This design was run with modified .lib files in place of the original ASAP7 PDK's. Gate delays, capacitances and power were changed (see the excerpt below), so these are not the results of the original ASAP7. The PDK's .lef, .gds and wire RC files are unchanged.

[src/rtl/cfs_apb_arbiter_if.sv]
// APB bus between the cfs_apb_arbiter (master) and the Aligner register slave.
// The address width follows the arbiter's APB_ADDR_WIDTH; the data width is fixed at 32.
interface cfs_apb_arbiter_if #(
  parameter int unsigned APB_ADDR_WIDTH = 16
) ();
  logic [APB_ADDR_WIDTH-1:0] paddr;
  logic                      pwrite;
  logic                      psel;
  logic                      penable;
  logic [31:0]               pwdata;
  logic                      pready;
  logic [31:0]               prdata;
  logic                      pslverr;

  modport master (
    output paddr,
    output pwrite,
    output psel,
    output penable,
    output pwdata,
    input  pready,
    input  prdata,
    input  pslverr
  );

  modport slave (
    input  paddr,
    input  pwrite,
    input  psel,
    input  penable,
    input  pwdata,
    output pready,
    output prdata,
    output pslverr
  );
endinterface

[src/rtl/cfs_apb_arbiter.sv]
// Round-robin APB master sharing one APB slave between NUM_REQ req/rsp requesters.
// Optional ACCESS timeout is enabled by defining CFS_APB_ARB_TIMEOUT_EN.
module cfs_apb_arbiter #(
  parameter int unsigned NUM_REQ        = 2,
  parameter int unsigned APB_ADDR_WIDTH = 16,
  parameter int unsigned TIMEOUT_CYCLES = 16
) (
  input  logic                              pclk,
  input  logic                              preset,
  input  logic [NUM_REQ-1:0]                req_valid,
  input  logic [NUM_REQ-1:0]                req_write,
  input  logic [NUM_REQ*APB_ADDR_WIDTH-1:0] req_addr,
  input  logic [NUM_REQ*32-1:0]             req_wdata,
  output logic [NUM_REQ-1:0]                req_ready,
  output logic [NUM_REQ-1:0]                rsp_valid,
  output logic [31:0]                       rsp_rdata,
  output logic                              rsp_err,
  output logic                              busy,
  cfs_apb_arbiter_if.master                 apb
);

  localparam int unsigned APB_DATA_WIDTH = 32;
  localparam int unsigned GW             = $clog2(NUM_REQ);

  if (NUM_REQ < 2 || NUM_REQ > 8 || TIMEOUT_CYCLES == 0 || TIMEOUT_CYCLES > 256)
  begin : g_param_check
    $error("cfs_apb_arbiter: illegal parameter value");
  end

  typedef enum logic [1:0] {StIdle, StSetup, StAccess} state_e;

  state_e                    state_q, state_d;
  logic [APB_ADDR_WIDTH-1:0] paddr_q, paddr_d;
  logic [APB_DATA_WIDTH-1:0] pwdata_q, pwdata_d;
  logic                      pwrite_q, pwrite_d;
  logic                      psel_q, psel_d;
  logic                      penable_q, penable_d;
  logic [NUM_REQ-1:0]        req_ready_q, req_ready_d;
  logic [NUM_REQ-1:0]        rsp_valid_q, rsp_valid_d;
  logic [APB_DATA_WIDTH-1:0] rsp_rdata_q, rsp_rdata_d;
  logic                      rsp_err_q, rsp_err_d;
  logic                      busy_q, busy_d;
  logic [NUM_REQ-1:0]        grant_q, grant_d;
  logic [GW-1:0]             last_grant_q, last_grant_d;
  logic                      timeout_hit;

  logic                      grant_found;
  logic [NUM_REQ-1:0]        grant_oh;
  logic [GW-1:0]             grant_idx;
  logic [APB_ADDR_WIDTH-1:0] win_addr;
  logic [APB_DATA_WIDTH-1:0] win_wdata;
  logic                      win_write;

  // Rotating priority: first set req_valid bit from last_grant+1 upward, wrapping.
  always_comb begin
    grant_found = 1'b0;
    grant_oh    = '0;
    grant_idx   = '0;
    win_addr    = '0;
    win_wdata   = '0;
    win_write   = 1'b0;
    for (int k = 1; k <= int'(NUM_REQ); k++) begin
      for (int j = 0; j < int'(NUM_REQ); j++) begin
        if (!grant_found && req_valid[j] &&
            (j == (int'(last_grant_q) + k) % int'(NUM_REQ))) begin
          grant_found = 1'b1;
          grant_oh[j] = 1'b1;
          grant_idx   = j[GW-1:0];
          win_addr    = req_addr[j*APB_ADDR_WIDTH +: APB_ADDR_WIDTH];
          win_wdata   = req_wdata[j*APB_DATA_WIDTH +: APB_DATA_WIDTH];
          win_write   = req_write[j];
        end
      end
    end
  end

`ifdef CFS_APB_ARB_TIMEOUT_EN
  logic [7:0] timeout_cnt_q;

  always_ff @(posedge pclk) begin
    if (preset) begin
      timeout_cnt_q <= 8'd0;
    end else if (state_q == StSetup) begin
      timeout_cnt_q <= 8'd0;
    end else if (state_q == StAccess && !apb.pready) begin
      timeout_cnt_q <= timeout_cnt_q + 8'd1;
    end
  end

  // Fires on the TIMEOUT_CYCLES-th consecutive wait cycle.
  assign timeout_hit = (state_q == StAccess) && !apb.pready &&
                       (timeout_cnt_q == 8'(TIMEOUT_CYCLES - 1));
`else
  assign timeout_hit = 1'b0;
`endif

  always_comb begin
    state_d      = state_q;
    paddr_d      = paddr_q;
    pwdata_d     = pwdata_q;
    pwrite_d     = pwrite_q;
    psel_d       = psel_q;
    penable_d    = penable_q;
    grant_d      = grant_q;
    last_grant_d = last_grant_q;
    req_ready_d  = '0;
    rsp_valid_d  = '0;
    rsp_rdata_d  = '0;
    rsp_err_d    = 1'b0;
    unique case (state_q)
      StIdle: begin
        if (grant_found) begin
          state_d      = StSetup;
          paddr_d      = win_addr;
          pwdata_d     = win_wdata;
          pwrite_d     = win_write;
          psel_d       = 1'b1;
          penable_d    = 1'b0;
          req_ready_d  = grant_oh;
          grant_d      = grant_oh;
          last_grant_d = grant_idx;
        end
      end
      StSetup: begin
        state_d   = StAccess;
        penable_d = 1'b1;
      end
      StAccess: begin
        if (apb.pready) begin
          state_d     = StIdle;
          psel_d      = 1'b0;
          penable_d   = 1'b0;
          rsp_valid_d = grant_q;
          rsp_rdata_d = pwrite_q ? '0 : apb.prdata;
          rsp_err_d   = apb.pslverr;
        end else if (timeout_hit) begin
          state_d     = StIdle;
          psel_d      = 1'b0;
          penable_d   = 1'b0;
          rsp_valid_d = grant_q;
          rsp_err_d   = 1'b1;
        end
      end
      default: state_d = StIdle;
    endcase
    busy_d = (state_d != StIdle);
  end

  always_ff @(posedge pclk) begin
    if (preset) begin
      state_q      <= StIdle;
      paddr_q      <= '0;
      pwdata_q     <= '0;
      pwrite_q     <= 1'b0;
      psel_q       <= 1'b0;
      penable_q    <= 1'b0;
      req_ready_q  <= '0;
      rsp_valid_q  <= '0;
      rsp_rdata_q  <= '0;
      rsp_err_q    <= 1'b0;
      busy_q       <= 1'b0;
      grant_q      <= '0;
      last_grant_q <= GW'(NUM_REQ - 1);
    end else begin
      state_q      <= state_d;
      paddr_q      <= paddr_d;
      pwdata_q     <= pwdata_d;
      pwrite_q     <= pwrite_d;
      psel_q       <= psel_d;
      penable_q    <= penable_d;
      req_ready_q  <= req_ready_d;
      rsp_valid_q  <= rsp_valid_d;
      rsp_rdata_q  <= rsp_rdata_d;
      rsp_err_q    <= rsp_err_d;
      busy_q       <= busy_d;
      grant_q      <= grant_d;
      last_grant_q <= last_grant_d;
    end
  end

  assign apb.paddr   = paddr_q;
  assign apb.pwdata  = pwdata_q;
  assign apb.pwrite  = pwrite_q;
  assign apb.psel    = psel_q;
  assign apb.penable = penable_q;
  assign req_ready   = req_ready_q;
  assign rsp_valid   = rsp_valid_q;
  assign rsp_rdata   = rsp_rdata_q;
  assign rsp_err     = rsp_err_q;
  assign busy        = busy_q;

endmodule

[src/flat_wrapper.sv]
// flat-port wrapper written by rule: the top's interface ports become plain ports
module cfs_apb_arbiter_flat 
#(
  parameter int unsigned NUM_REQ        = 2,
  parameter int unsigned APB_ADDR_WIDTH = 16,
  parameter int unsigned TIMEOUT_CYCLES = 16
)
  (pclk, preset, req_valid, req_write, req_addr, req_wdata, req_ready, rsp_valid, rsp_rdata, rsp_err, busy, apb_paddr, apb_pwrite, apb_psel, apb_penable, apb_pwdata, apb_pready, apb_prdata, apb_pslverr);
  cfs_apb_arbiter_if #(.APB_ADDR_WIDTH(APB_ADDR_WIDTH)) apb_i ();
  input  logic pclk;
  input  logic preset;
  input  logic [NUM_REQ-1:0] req_valid;
  input  logic [NUM_REQ-1:0] req_write;
  input  logic [NUM_REQ*APB_ADDR_WIDTH-1:0] req_addr;
  input  logic [NUM_REQ*32-1:0] req_wdata;
  output logic [NUM_REQ-1:0] req_ready;
  output logic [NUM_REQ-1:0] rsp_valid;
  output logic [31:0] rsp_rdata;
  output logic rsp_err;
  output logic busy;
  output wire logic [$bits(apb_i.paddr)-1:0] apb_paddr;
  output wire logic [$bits(apb_i.pwrite)-1:0] apb_pwrite;
  output wire logic [$bits(apb_i.psel)-1:0] apb_psel;
  output wire logic [$bits(apb_i.penable)-1:0] apb_penable;
  output wire logic [$bits(apb_i.pwdata)-1:0] apb_pwdata;
  input wire logic [$bits(apb_i.pready)-1:0] apb_pready;
  input wire logic [$bits(apb_i.prdata)-1:0] apb_prdata;
  input wire logic [$bits(apb_i.pslverr)-1:0] apb_pslverr;
  assign apb_paddr = apb_i.paddr;
  assign apb_pwrite = apb_i.pwrite;
  assign apb_psel = apb_i.psel;
  assign apb_penable = apb_i.penable;
  assign apb_pwdata = apb_i.pwdata;
  assign apb_i.pready = apb_pready;
  assign apb_i.prdata = apb_prdata;
  assign apb_i.pslverr = apb_pslverr;
  cfs_apb_arbiter #(.NUM_REQ(NUM_REQ), .APB_ADDR_WIDTH(APB_ADDR_WIDTH), .TIMEOUT_CYCLES(TIMEOUT_CYCLES)) u_core (.pclk(pclk), .preset(preset), .req_valid(req_valid), .req_write(req_write), .req_addr(req_addr), .req_wdata(req_wdata), .req_ready(req_ready), .rsp_valid(rsp_valid), .rsp_rdata(rsp_rdata), .rsp_err(rsp_err), .busy(busy), .apb(apb_i));
endmodule
[config.mk]
export PLATFORM = asap7
export DESIGN_NAME = cfs_apb_arbiter_flat
export DESIGN_NICKNAME = d
export VERILOG_FILES = /design/src/rtl/cfs_apb_arbiter_if.sv /design/src/rtl/cfs_apb_arbiter.sv /design/src/flat_wrapper.sv
export SDC_FILE = /design/constraint.sdc
export NUM_CORES = 1
export LEC_CHECK = 0
export BC_NLDM_LIB_FILES = /design/modified/asap7sc7p5t_AO_RVT_FF_nldm_211120.lib /design/modified/asap7sc7p5t_INVBUF_RVT_FF_nldm_220122.lib /design/modified/asap7sc7p5t_OA_RVT_FF_nldm_211120.lib /design/modified/asap7sc7p5t_SIMPLE_RVT_FF_nldm_211120.lib /design/modified/asap7sc7p5t_SEQ_RVT_FF_nldm_220123.lib
export BUFFER_PORTS_ARGS = -buffer_cell BUFx2_ASAP7_75t_R
export CAP_MARGIN = 10
export CORE_MARGIN = 1.2
export CORE_UTILIZATION = 53
export CORNER = BC
export DETAILED_ROUTE_END_ITERATION = 8
export PLACE_DENSITY = 0.84
export SLEW_MARGIN = 0
export SYNTH_ARGS = -nofsm -noshare
export SYNTH_HDL_FRONTEND = slang
export SYNTH_SLANG_ARGS = --single-unit
[constraint.sdc]
# times in ps, capacitances in fF
create_clock -name pclk -period 306 [get_ports pclk]
set_input_delay 30.6 -clock pclk [delete_from_list [all_inputs] [get_ports pclk]]
set_output_delay 30.6 -clock pclk [all_outputs]
set_load 1 [all_outputs]
[asap7_excerpts/config.mk]
# From asap7/config.mk (excerpt)
# A value set with ?= is a default, which the design's own settings replace.
export DONT_USE_CELLS          = *x1p*_ASAP7* *xp*_ASAP7*
export DONT_USE_CELLS          += SDF* ICG*
export IO_PLACER_H             ?= M4
export IO_PLACER_V             ?= M5
export PLACE_DENSITY ?= 0.60
export MIN_ROUTING_LAYER       ?= M2
export MIN_CLK_ROUTING_LAYER   ?= M4
export MAX_ROUTING_LAYER       ?= M7
[asap7_excerpts/tech.lef]
# From asap7/lef/asap7_tech_1x_201209.lef (excerpt)
LAYER M1
  TYPE ROUTING ;
  DIRECTION VERTICAL ;
  PITCH 0.036 ;
  WIDTH 0.018 ;
END M1
LAYER M2
  TYPE ROUTING ;
  DIRECTION HORIZONTAL ;
  WIDTH 0.018 ;
  PITCH 0.045 0.036 ;
END M2
LAYER M3
  TYPE ROUTING ;
  DIRECTION VERTICAL ;
  PITCH 0.036 ;
  WIDTH 0.018 ;
END M3
LAYER M4
  TYPE ROUTING ;
  DIRECTION HORIZONTAL ;
  PITCH 0.048 ;
  WIDTH 0.024 ;
END M4
LAYER M5
  TYPE ROUTING ;
  DIRECTION VERTICAL ;
  PITCH 0.048 ;
  WIDTH 0.024 ;
END M5
LAYER M6
  TYPE ROUTING ;
  DIRECTION HORIZONTAL ;
  PITCH 0.064 ;
  WIDTH 0.032 ;
END M6
LAYER M7
  TYPE ROUTING ;
  DIRECTION VERTICAL ;
  PITCH 0.064 ;
  WIDTH 0.032 ;
  TYPE ROUTING ;
  DIRECTION VERTICAL ;
END M7
# From asap7/lef/asap7sc7p5t_28_R_1x_220121a.lef (excerpt)
SITE asap7sc7p5t
  CLASS CORE ;
  SIZE 0.054 BY 0.270 ;
END asap7sc7p5t
[asap7_excerpts/setRC.tcl]
# From asap7/setRC.tcl (excerpt)
# kohm/um and fF/um, for estimates until the routed wires are extracted.
set_layer_rc -layer M2 -resistance 4.62311E-02 -capacitance 1.84542E-01
set_layer_rc -layer M3 -resistance 3.63251E-02 -capacitance 1.53955E-01
set_layer_rc -layer M4 -resistance 2.03083E-02 -capacitance 1.89434E-01
set_layer_rc -layer M5 -resistance 1.93005E-02 -capacitance 1.71593E-01
set_layer_rc -layer M6 -resistance 1.18619E-02 -capacitance 1.76146E-01
set_layer_rc -layer M7 -resistance 1.25311E-02 -capacitance 1.47030E-01
set_wire_rc -signal -resistance 3.23151E-02 -capacitance 1.73323E-01
set_wire_rc -clock -resistance 5.13971E-02 -capacitance 1.44549E-01
[asap7_excerpts/modified/cells.lib]
/* modified .lib: these are not the original PDK's values */
/* An excerpt, not the whole library; the values are the modified ones that the flow read. It holds,
   for a selection of cell families, the type with the most instances after synthesis. It also
   covers part of the worst setup path after layout. Some of that path's arcs have their delay
   table, with only the index points near the path's slews and loads. The other tables are samples,
   cut to their first index points. Units and nominal conditions, the same in each file, are given
   once. Other cells, attributes and tables are omitted. */
/* /design/modified/asap7sc7p5t_AO_RVT_FF_nldm_211120.lib (modified) */
library (asap7sc7p5t_AO_RVT_FF_nldm_211120) {
  delay_model : table_lookup;
  capacitive_load_unit (1,ff);
  leakage_power_unit : "1pW";
  time_unit : "1ps";
  voltage_unit : "1V";
  nom_voltage : 0.77;
  lu_table_template (delay_template_7x7_x1) {
    variable_1 : input_net_transition;
    variable_2 : total_output_net_capacitance;
  }
  cell (AOI211x1_ASAP7_75t_R) {
    area : 0.17496;
    leakage_power () {
      value : 20.257;
    }
    pin (Y) {
      direction : output;
      function : "(!A1 * !B * !C) + (!A2 * !B * !C)";
      timing () {
        related_pin : "A1";
        timing_sense : negative_unate;
        timing_type : combinational;
        cell_rise (delay_template_7x7_x1) {
          index_1 ("5, 10, 20");
          index_2 ("0.72, 1.44");
          values ( \
            "7.12372, 9.16275", \
            "7.90128, 9.94967", \
            "9.04872, 11.2469" \
          );
        }
      }
    }
    pin (A1) {
      direction : input;
      capacitance : 1.35534;
      rise_capacitance : 1.34251;
      fall_capacitance : 1.35534;
    }
    pin (A2) {
      direction : input;
      capacitance : 1.47556;
      rise_capacitance : 1.45216;
      fall_capacitance : 1.47556;
    }
    pin (B) {
      direction : input;
      capacitance : 1.44311;
      rise_capacitance : 1.41897;
      fall_capacitance : 1.44311;
    }
    pin (C) {
      direction : input;
      capacitance : 1.56833;
      rise_capacitance : 1.56833;
      fall_capacitance : 1.56588;
    }
  }
}
/* /design/modified/asap7sc7p5t_INVBUF_RVT_FF_nldm_220122.lib (modified) */
library (asap7sc7p5t_INVBUF_RVT_FF_nldm_211120) {
  lu_table_template (delay_template_7x7_x1) {
    variable_1 : input_net_transition;
    variable_2 : total_output_net_capacitance;
  }
  cell (BUFx2_ASAP7_75t_R) {
    area : 0.0729;
    leakage_power () {
      value : 37.4008;
    }
    pin (Y) {
      direction : output;
      function : "A";
    }
    pin (A) {
      direction : input;
      capacitance : 0.640517;
      rise_capacitance : 0.640517;
      fall_capacitance : 0.640144;
    }
  }
  cell (BUFx6f_ASAP7_75t_R) {
    area : 0.1458;
    pin (Y) {
      direction : output;
      function : "A";
      timing () {
        related_pin : "A";
        timing_sense : positive_unate;
        timing_type : combinational;
        cell_fall (delay_template_7x7_x1) {
          index_1 ("20, 40, 80, 160");
          index_2 ("23.04, 46.08");
          values ( \
            "33.0813, 45.0375", \
            "39.1902, 51.1882", \
            "47.8727, 59.9148", \
            "59.9248, 72.052" \
          );
        }
      }
    }
    pin (A) {
      direction : input;
      capacitance : 1.47981;
      rise_capacitance : 1.47981;
      fall_capacitance : 1.47588;
    }
  }
  cell (INVx1_ASAP7_75t_R) {
    area : 0.04374;
    leakage_power () {
      value : 21.2005;
    }
    pin (Y) {
      direction : output;
      function : "!A";
      timing () {
        related_pin : "A";
        timing_sense : negative_unate;
        timing_type : combinational;
        cell_rise (delay_template_7x7_x1) {
          index_1 ("5, 10, 20");
          index_2 ("0.72, 1.44, 2.88");
          values ( \
            "4.32437, 5.96865, 9.18842", \
            "5.55498, 7.36882, 10.5741", \
            "7.29653, 9.70586, 13.5024" \
          );
        }
      }
    }
    pin (A) {
      direction : input;
      capacitance : 0.793111;
      rise_capacitance : 0.793066;
      fall_capacitance : 0.793111;
    }
  }
}
/* /design/modified/asap7sc7p5t_OA_RVT_FF_nldm_211120.lib (modified) */
library (asap7sc7p5t_OA_RVT_FF_nldm_211120) {
  lu_table_template (delay_template_7x7_x1) {
    variable_1 : input_net_transition;
    variable_2 : total_output_net_capacitance;
  }
  power_lut_template (power_template_7x7_x1) {
    variable_1 : input_transition_time;
    variable_2 : total_output_net_capacitance;
  }
  cell (OA21x2_ASAP7_75t_R) {
    area : 0.10206;
    leakage_power () {
      value : 44.9893;
    }
    pin (Y) {
      direction : output;
      function : "(A1 * B) + (A2 * B)";
      timing () {
        related_pin : "A2";
        timing_sense : positive_unate;
        timing_type : combinational;
        cell_rise (delay_template_7x7_x1) {
          index_1 ("10, 20, 40, 80");
          index_2 ("1.44, 2.88, 5.76");
          values ( \
            "17.0904, 19.7055, 24.2026", \
            "19.8984, 22.5067, 27.0059", \
            "23.7401, 26.4165, 30.9861", \
            "28.8286, 31.5493, 36.1324" \
          );
        }
      }
      internal_power () {
        related_pin : "B";
        when : "(!A1 * A2)";
        rise_power (power_template_7x7_x1) {
          index_1 ("5, 10, 20");
          index_2 ("1.44, 2.88, 5.76");
          values ( \
            "0.214467, 0.224392, 0.235452", \
            "0.208639, 0.217906, 0.229553", \
            "0.203942, 0.210572, 0.214657" \
          );
        }
      }
    }
    pin (A1) {
      direction : input;
      capacitance : 0.649275;
      rise_capacitance : 0.640626;
      fall_capacitance : 0.649275;
    }
    pin (A2) {
      direction : input;
      capacitance : 0.680915;
      rise_capacitance : 0.680915;
      fall_capacitance : 0.680842;
    }
    pin (B) {
      direction : input;
      capacitance : 0.668137;
      rise_capacitance : 0.668137;
      fall_capacitance : 0.660715;
    }
  }
  cell (OAI21x1_ASAP7_75t_R) {
    area : 0.11664;
    pin (Y) {
      direction : output;
      function : "(!A1 * !A2) + (!B)";
      timing () {
        related_pin : "A1";
        timing_sense : negative_unate;
        timing_type : combinational;
        cell_rise (delay_template_7x7_x1) {
          index_1 ("20, 40, 80");
          index_2 ("0.72, 1.44, 2.88");
          values ( \
            "11.9912, 14.3937, 18.4962", \
            "15.5099, 18.6351, 23.9005", \
            "20.4999, 24.5406, 31.4218" \
          );
        }
      }
    }
    pin (A1) {
      direction : input;
      capacitance : 1.30117;
      rise_capacitance : 1.30117;
      fall_capacitance : 1.28617;
    }
    pin (A2) {
      direction : input;
      capacitance : 1.13287;
      rise_capacitance : 1.13149;
      fall_capacitance : 1.13287;
    }
    pin (B) {
      direction : input;
      capacitance : 1.44783;
      rise_capacitance : 1.44718;
      fall_capacitance : 1.44783;
    }
  }
}
/* /design/modified/asap7sc7p5t_SIMPLE_RVT_FF_nldm_211120.lib (modified) */
library (asap7sc7p5t_SIMPLE_RVT_FF_nldm_250407) {
  lu_table_template (delay_template_7x7) {
    variable_1 : input_net_transition;
    variable_2 : total_output_net_capacitance;
  }
  power_lut_template (power_template_7x7) {
    variable_1 : input_transition_time;
    variable_2 : total_output_net_capacitance;
  }
  cell (AND2x2_ASAP7_75t_R) {
    area : 0.08748;
    cell_leakage_power : 37.4697;
    leakage_power () {
      value : 37.4697;
    }
    pin (Y) {
      direction : output;
      function : "(A * B)";
      timing () {
        related_pin : "A";
        timing_sense : positive_unate;
        timing_type : combinational;
        cell_fall (delay_template_7x7) {
          index_1 ("40, 80, 160");
          index_2 ("11.52, 23.04");
          values ( \
            "49.1707, 66.5149", \
            "59.2997, 76.7293", \
            "74.0803, 91.4458" \
          );
        }
      }
    }
    pin (A) {
      direction : input;
      capacitance : 0.706909;
      rise_capacitance : 0.706909;
      fall_capacitance : 0.692795;
    }
    pin (B) {
      direction : input;
      capacitance : 0.721264;
      rise_capacitance : 0.720174;
      fall_capacitance : 0.721264;
    }
  }
  cell (NAND2x1_ASAP7_75t_R) {
    area : 0.08748;
    cell_leakage_power : 46.0044;
    leakage_power () {
      value : 46.0044;
    }
    pin (Y) {
      direction : output;
      function : "(!A) + (!B)";
      timing () {
        related_pin : "A";
        timing_sense : negative_unate;
        timing_type : combinational;
        cell_rise (delay_template_7x7) {
          index_1 ("5, 10, 20");
          index_2 ("0.72, 1.44");
          values ( \
            "10.0039, 12.5868", \
            "12.1182, 14.7166", \
            "15.8596, 18.9513" \
          );
        }
      }
      internal_power () {
        related_pin : "B";
        rise_power (power_template_7x7) {
          index_1 ("5, 10");
          index_2 ("0.72, 1.44, 2.88");
          values ( \
            "0.305611, 0.334131, 0.360227", \
            "0.278735, 0.303479, 0.332261" \
          );
        }
      }
    }
    pin (A) {
      direction : input;
      capacitance : 1.10056;
      rise_capacitance : 1.10056;
      fall_capacitance : 1.06622;
    }
    pin (B) {
      direction : input;
      capacitance : 1.10216;
      rise_capacitance : 1.10052;
      fall_capacitance : 1.10216;
    }
  }
  cell (NOR2x1_ASAP7_75t_R) {
    area : 0.08748;
    cell_leakage_power : 22.019;
    leakage_power () {
      value : 22.019;
    }
    pin (Y) {
      direction : output;
      function : "(!A * !B)";
      timing () {
        related_pin : "A";
        timing_sense : negative_unate;
        timing_type : combinational;
        cell_rise (delay_template_7x7) {
          index_1 ("5, 10, 20");
          index_2 ("0.72, 1.44");
          values ( \
            "8.51189, 10.8817", \
            "10.0408, 12.4863", \
            "12.0106, 14.9263" \
          );
        }
      }
    }
    pin (A) {
      direction : input;
      capacitance : 1.59058;
      rise_capacitance : 1.53702;
      fall_capacitance : 1.59058;
    }
    pin (B) {
      direction : input;
      capacitance : 1.61212;
      rise_capacitance : 1.61212;
      fall_capacitance : 1.60926;
    }
  }
  cell (OR4x1_ASAP7_75t_R) {
    area : 0.10206;
    cell_leakage_power : 34.828;
    leakage_power () {
      value : 34.828;
    }
    pin (Y) {
      direction : output;
      function : "(A) + (B) + (C) + (D)";
      timing () {
        related_pin : "A";
        timing_sense : positive_unate;
        timing_type : combinational;
        cell_rise (delay_template_7x7) {
          index_1 ("5, 10, 20");
          index_2 ("0.72, 1.44, 2.88");
          values ( \
            "12.0829, 14.5777, 19.2565", \
            "13.8094, 16.3072, 20.9996", \
            "16.1892, 18.7368, 23.4692" \
          );
        }
      }
    }
    pin (A) {
      direction : input;
      capacitance : 0.972256;
      rise_capacitance : 0.972256;
      fall_capacitance : 0.969962;
    }
    pin (B) {
      direction : input;
      capacitance : 0.908195;
      rise_capacitance : 0.891173;
      fall_capacitance : 0.908195;
    }
    pin (C) {
      direction : input;
      capacitance : 0.906254;
      rise_capacitance : 0.887506;
      fall_capacitance : 0.906254;
    }
    pin (D) {
      direction : input;
      capacitance : 0.933056;
      rise_capacitance : 0.912672;
      fall_capacitance : 0.933056;
    }
  }
}
/* /design/modified/asap7sc7p5t_SEQ_RVT_FF_nldm_220123.lib (modified) */
library (asap7sc7p5t_SEQ_RVT_FF_nldm_220123) {
  lu_table_template (delay_template_7x7) {
    variable_1 : input_net_transition;
    variable_2 : total_output_net_capacitance;
  }
  power_lut_template (passive_power_template_7x1) {
    variable_1 : input_transition_time;
  }
  cell (DFFHQNx1_ASAP7_75t_R) {
    area : 0.2916;
    leakage_power () {
      value : 105.489;
    }
    pin (QN) {
      direction : output;
      function : "IQN";
      timing () {
        related_pin : "CLK";
        timing_sense : non_unate;
        timing_type : rising_edge;
        cell_fall (delay_template_7x7) {
          index_1 ("20, 40");
          index_2 ("2.88, 5.76, 11.52");
          values ( \
            "41.2244, 49.2001, 62.514", \
            "44.7523, 52.7279, 66.0324" \
          );
        }
      }
    }
    pin (CLK) {
      direction : input;
      capacitance : 0.715154;
      rise_capacitance : 0.708905;
      fall_capacitance : 0.715154;
      internal_power () {
        when : "(!D * !QN)";
        fall_power (passive_power_template_7x1) {
          index_1 ("5, 10, 20");
          values ( \
            "0.656944, 0.651641, 0.646922" \
          );
        }
      }
    }
    pin (D) {
      direction : input;
      capacitance : 0.851249;
      rise_capacitance : 0.851249;
      fall_capacitance : 0.848381;
    }
    ff (IQN,IQNN) {
      clocked_on : "CLK";
      next_state : "!D";
    }
  }
}
Results with the modified .lib:
# == After elaboration in Yosys (flattened, before gate mapping) ==
# Index checks and enable logic that the tools add are counted.
# op_classes
add_sub_neg,2
eq_ne,6
muxes,29
n_bitwise,6
reduce_logical,22
# op_table
op,count
32-bit 2-to-1 mux,4
32-bit zero test,2
16-bit 2-to-1 mux,4
1-bit 2-to-1 mux,16
1-bit logical AND,7
2-bit case mux with 3 select lines,1
3-bit AND reduction,2
3-bit OR reduction,2
"2-bit == test, first input constant",2
2-bit 2-to-1 mux,2
1-bit inverter,4
2-bit nonzero test,2
4-bit OR reduction,1
1-bit zero test,3
1-bit case mux with 3 select lines,1
3-bit nonzero test,1
"1-bit adder, second input constant",2
"1-bit AND, first input constant",2
"2-bit by 1-bit == test with 1-bit output, second input constant",1
"2-bit == test, second input constant",1
2-bit zero test,1
"2-bit by 1-bit != test with 1-bit output, second input constant",1
"2-bit != test, second input constant",1
1-bit case mux with 2 select lines,1
2-bit AND reduction,1
# word_totals
register_bits,94
inputBits,136
out_inout_bits,89
wordCells,78

# == Depth between registers and ports, before layout ==
# logic_depth
depth_word,20
mapped_depth,7
ltp_nobuf,3

# == Worst setup path before layout ==
# OpenSTA, ideal clock, no wires.
# synth_path
path_type,register to register
start,reg u_core.last_grant_q
end,reg u_core.paddr_q[15] (netlist: u_core.apb.paddr[15])
setup_time_ps,13.6
t_arrival_ps,179.9
setup_slack_ps,112.5
stages_incl_launch_ff,6
path_buffers,2
path_cell_list,DFFHQNx1 -> AND2x2 -> BUFx2 -> BUFx6f -> OAI21x1 -> OA21x2
# synth_via
elab_chain_len,18
# synth_lines
element,line_no,text
start: declaration,cfs_apb_arbiter.sv:44,"logic [GW-1:0] last_grant_q, last_grant_d;"
start signal: assignment,cfs_apb_arbiter.sv:163,last_grant_q <= GW'(NUM_REQ - 1);
start signal: assignment,cfs_apb_arbiter.sv:177,last_grant_q <= last_grant_d;
1-bit adder,cfs_apb_arbiter.sv:65,(j == (int'(last_grant_q) + k) % int'(NUM_REQ))) begin
1-bit AND (no source line),-,
32-bit zero test,cfs_apb_arbiter.sv:65,
1-bit logical AND,cfs_apb_arbiter.sv:64,if (!grant_found && req_valid[j] &&
1-bit 2-to-1 mux,cfs_apb_arbiter.sv:64,
1-bit zero test,cfs_apb_arbiter.sv:64,
1-bit logical AND (2 in series),cfs_apb_arbiter.sv:64,
1-bit 2-to-1 mux,cfs_apb_arbiter.sv:64,
1-bit zero test,cfs_apb_arbiter.sv:64,
1-bit logical AND (2 in series),cfs_apb_arbiter.sv:64,
1-bit 2-to-1 mux,cfs_apb_arbiter.sv:64,
1-bit zero test,cfs_apb_arbiter.sv:64,
1-bit logical AND (2 in series),cfs_apb_arbiter.sv:64,
1-bit 2-to-1 mux,cfs_apb_arbiter.sv:64,
2-bit AND reduction (no source line),-,
end signal: assignment,cfs_apb_arbiter.sv:166,paddr_q <= paddr_d;
end: declaration,cfs_apb_arbiter.sv:33,"logic [APB_ADDR_WIDTH-1:0] paddr_q, paddr_d;"
# Several ways; a longest one is shown, not always the timed one.
# A chain may end at the register's enable or synchronous reset.

# == Worst setup path in the final report ==
# layout_path
start,reg u_core.last_grant_q
end,reg u_core.pwdata_q[9] (netlist: u_core.apb.pwdata[9])
# layout_via
elab_chain_len,18
# layout_lines
element,line_no,text
1-bit adder,cfs_apb_arbiter.sv:65,
1-bit AND (no source line),-,
32-bit zero test,cfs_apb_arbiter.sv:65,
1-bit logical AND,cfs_apb_arbiter.sv:64,
1-bit 2-to-1 mux,cfs_apb_arbiter.sv:64,
1-bit zero test,cfs_apb_arbiter.sv:64,
1-bit logical AND (2 in series),cfs_apb_arbiter.sv:64,
1-bit 2-to-1 mux,cfs_apb_arbiter.sv:64,
1-bit zero test,cfs_apb_arbiter.sv:64,
1-bit logical AND (2 in series),cfs_apb_arbiter.sv:64,
1-bit 2-to-1 mux,cfs_apb_arbiter.sv:64,
1-bit zero test,cfs_apb_arbiter.sv:64,
1-bit logical AND (2 in series),cfs_apb_arbiter.sv:64,
1-bit 2-to-1 mux,cfs_apb_arbiter.sv:64,
2-bit AND reduction (no source line),-,
end signal: assignment,cfs_apb_arbiter.sv:167,pwdata_q <= pwdata_d;
end: declaration,cfs_apb_arbiter.sv:34,"logic [APB_DATA_WIDTH-1:0] pwdata_q, pwdata_d;"
# Several ways; a longest one is shown, not always the timed one.

# == Use of the excerpt's cells after synthesis ==
# synth_cells_by_type
lib_cell,count,total_area_um2
OA21x2,103,10.512
INVx1,96,4.199
DFFHQNx1,94,27.410
OAI21x1,50,5.832
NAND2x1,50,4.374
BUFx2,35,2.552
AND2x2,34,2.974
BUFx6f,7,1.021
NOR2x1,4,0.350
AOI211x1,1,0.175
OR4x1,1,0.102
other types (8),65,7.771
all cells,540,67.272

# == Cell delays on the worst setup path of the routed design ==
# Extracted parasitics: loads include the wires, and delays are computed at the effective capacitance, not at the whole load.
# layout_path_start
path_type,register to register
launch_clk_at_ps,68.6
# layout_path_arcs
lib_cell,pins,edges,wire_delay_in_ps,input_transition_ps,load_fF,arc_delay_ps
DFFHQNx1,CLK -> QN,rise -> fall,0.0,35.0,10.96,63.5
AND2x2,A -> Y,fall -> fall,0.7,59.3,14.89,58.2
BUFx6f,A -> Y,fall -> fall,0.9,55.5,36.70,44.1
OAI21x1,A1 -> Y,fall -> rise,12.7,63.9,0.87,19.2
OA21x2,A2 -> Y,rise -> rise,0.1,22.0,0.95,19.4
# layout_capture
t_arrival_ps,287.4
required_time_ps,366.5
setup_slack_ps,79.1

Results with the modified .lib:
==> run metrics <==
Synth cell types 19; DR WL M4 268 microns; vias in the first global route ~6,000; Worst-Margin Slew ~120 ps; I/O pin count around 230; simple-gate share of the synthesized area 0.125; average size of a mapped cell between 0.1 and 0.15 sq um; Max Slew Vio Count 0; GRT Util Overall 0.131; Worst-Skew Late Latency about 69 ps; static leakage around 30 nW; kind of end point of the critical path flip-flop; drt pass-1 iters 4; Tmin final approximately 230 ps; via/cell ratio 6.60; compound-gate portion of the synthesized area 0.342; chain of cells forming the critical path AND2x2 > BUFx6f > OAI21x1 > OA21x2; slew margin rel. 0.639; hold path startpoint req_addr[18]; Root Buffer BUFx4; drt wl/cell roughly 2.1 microns; clk_skew ~4.8 ps; P per Cell Area around 13,000 nW/um^2; crit-path max FO 25; Initial Utilization 0.544; largest family of logic cells by synthesized area compound AO/OA/AOI/OAI gates; overall die width about 14 microns; DRT M2 WL ~630 microns; Yosys reg bits between 90 and 100; adder-cell share of the synthesized area 0; XOR/XNOR Fraction of Synth Area 0; layout cell share with drive strength beyond 1 0.660; Rows 41; RSZ-0062 raised after global routing false; layout overhead on the synthesized area 43.1%; fillers around 480; FF-to-FF Start u_core.last_grant_q; routed wl M3 roughly 1100 microns; Final ANT Viol Nets 0; Mapped Area 67.3 sq um; Post-Synthesis Cells 540; Peak Freq between 4000 and 5000 MHz; crit path max-delay cell type DFFHQNx1; Reg2Reg Setup Slack around 79 ps; n_diodes 0; Reg-to-Reg End u_core.apb.pwdata[9]; CTS H-tree depth 3; Hold Crit Depth 3; Nets approximately 1,000; Max Cap Viol 0; CTS tree built; core area 124 sq um; Tcrit/Tclk final 0.741; Worst R2R Path Depth 4; outcome finished clean; worst hold endpoint u_core.apb.paddr[2]; Arr. time, crit path about 290 ps; Seq/Total Area, Yosys 0.407; WP data required roughly 370 ps; chip height around 14 microns; Power Total between 1 and 1.5 mW; setup TNS 0 ps; YS warnings 1; CP startpoint kind flip-flop; clock transition time at the flip-flop clock pins of the worst setup and hold paths around 37 ps; GP Congestion ~0.54; DR DRC count 0; DRT iter0 DRCs just under 100; largest net degree at the start of global routing 50; cts bufs inserted 9; Final Hold Vio Count 0; clk buf depth 2; post-layout util 0.778; Die ar. about 190 sq um; first-pass GRT wire length approximately 3100 microns; final wirelength between 2000 and 2500 microns; routed vias around 6,400; WHS about 2.2 ps; WS Path Type flip-flop to flip-flop; Post-Syn Nets ~680; worst min-delay path category input port to flip-flop; DP HPWL about 1300 microns; CP peak stage delay 63 ps; GR Overflow Total 0; Port Buf Inserts roughly 220; maximum vdd ir drop about 8.3 mV; Setup violations, final 0; clock tree sinks 94
==> cell usage in the layout, fill, tap and decap left out <==
master        synthesis  final
OR4x1                 1      1
OA21x2              103    103
OA31x2                2      2
CKINVDCx6p67          0      1
CKINVDCx10            0      1
BUFx6f                7      6
OA211x2              52     52
BUFx16f               0      1
AND3x1                3      3
BUFx4                 1      9
CKINVDCx5p33          0      2
BUFx2                35    362
NOR2x1                4      4
NAND2x1              50     50
AND5x1                2      2
DFFHQNx1             94     94
INVx5                 0      1
AND2x2               34     34
AOI211x1              1      1
AND2x4                1      1
INVx1                96     96
BUFx3                 3     10
OAI21x1              50     50
==> cell type report <==
| type | count | area [sq um] | share of cell area |
|---|---|---|---|
| repair buffers | 377 | 28.1 | 0.291 |
| clock buffers | 11 | 1.33 | 0.0138 |
| flip-flops and latches | 94 | 27.4 | 0.285 |
| inverters | 96 | 4.20 | 0.0436 |
| multi-input cells | 303 | 31.5 | 0.327 |
| clock inverters | 5 | 1.44 | 0.0150 |
| well taps | 82 | 2.39 | 0.0248 |
==> cells in the mapped netlist (all sizes together) <==
cell type,count,area [sq um]
OA21,103,10.5
INV,96,4.20
DFFHQN,94,27.4
OA211,52,6.07
NAND2,50,4.37
OAI21,50,5.83
BUF,47,4.20
AND2,35,3.12
NOR2,4,0.350
AND3,3,0.262
AND5,2,0.233
OA31,2,0.437
AOI211,1,0.175
OR4,1,0.102
==> state kept, by name, indices dropped and copies added, names as in the netlist <==
name,count
u_core.rsp_rdata,32
u_core.req_ready,2
u_core.rsp_valid,2
u_core.busy,1
u_core.apb.paddr,16
u_core.apb.psel,1
u_core.rsp_err,1
u_core.grant_q,2
u_core.apb.pwdata,32
u_core.apb.pwrite,1
u_core.state_q,2
u_core.apb.penable,1
u_core.last_grant_q,1
==> logic make-up (layout without fill, tap and decap cells) <==
group	Yosys count	in the layout
AOI/OAI and AO/OA	208	208
buffers and inverters	143	489
and+or+nand+nor	95	95
DFF	94	94
==> worst max path at each step <==
stage / startpoint / to / cells past startpoint
6_report: u_core.last_grant_q / u_core.apb.pwdata[9] / 4
5_1_grt: u_core.last_grant_q / u_core.apb.paddr[14] / 4
4_1_cts: u_core.last_grant_q / u_core.apb.pwdata[14] / 4
3_5_place_dp: req_valid[1] / u_core.apb.pwdata[10] / 5
3_3_place_gp: req_valid[1] / u_core.apb.pwdata[11] / 5
2_1_floorplan: u_core.last_grant_q / u_core.apb.paddr[15] / 5
==> metrics by stage <==
stage,worst slack (ps),instance area (sq um),std cells
after global placement,90.0,83.5,814
after CTS,85.7,94.8,948
after detailed placement,87.2,83.5,814
after global routing,73.1,96.3,968
after floorplan,113,67.3,540
final,79.1,96.3,968
==> critical path, delay by kind of cell, from the launching register on <==
family	cells	cell delay, ps
buffers and inverters	1	44
AO/OA/AOI/OAI	2	39
flip-flops	1	63
AND/OR/NAND/NOR	1	58
==> report_power, final <==
part | total (mW) | leakage (nW) | internal, mW | switching [mW]
Clock | 0.369 | 0.824 | 0.133 | 0.236
Sequential | 0.479 | 10.7 | 0.463 | 0.0161
Combinational | 0.374 | 18.3 | 0.198 | 0.176
==> layer usage <==
metal	up-vias	GRT usage	share of wire
M6	0	0	0
M7	-	0	0
M4	131	0.0440	0.13
M5	0	0.0446	0.061
M2	3253	0.254	0.30
M1	2436	-	-
M3	573	0.291	0.51
==> what timing repair did <==
| action | 4_1_cts | 5_1_grt |
|---|---|---|
| endpoints found under the hold margin | 87 | 20 |
| setup buffers | 0 | 0 |
| hold buffers | 118 | 20 |
| gates resized for setup | 0 | 0 |
Power figures use the tool's default switching activity.
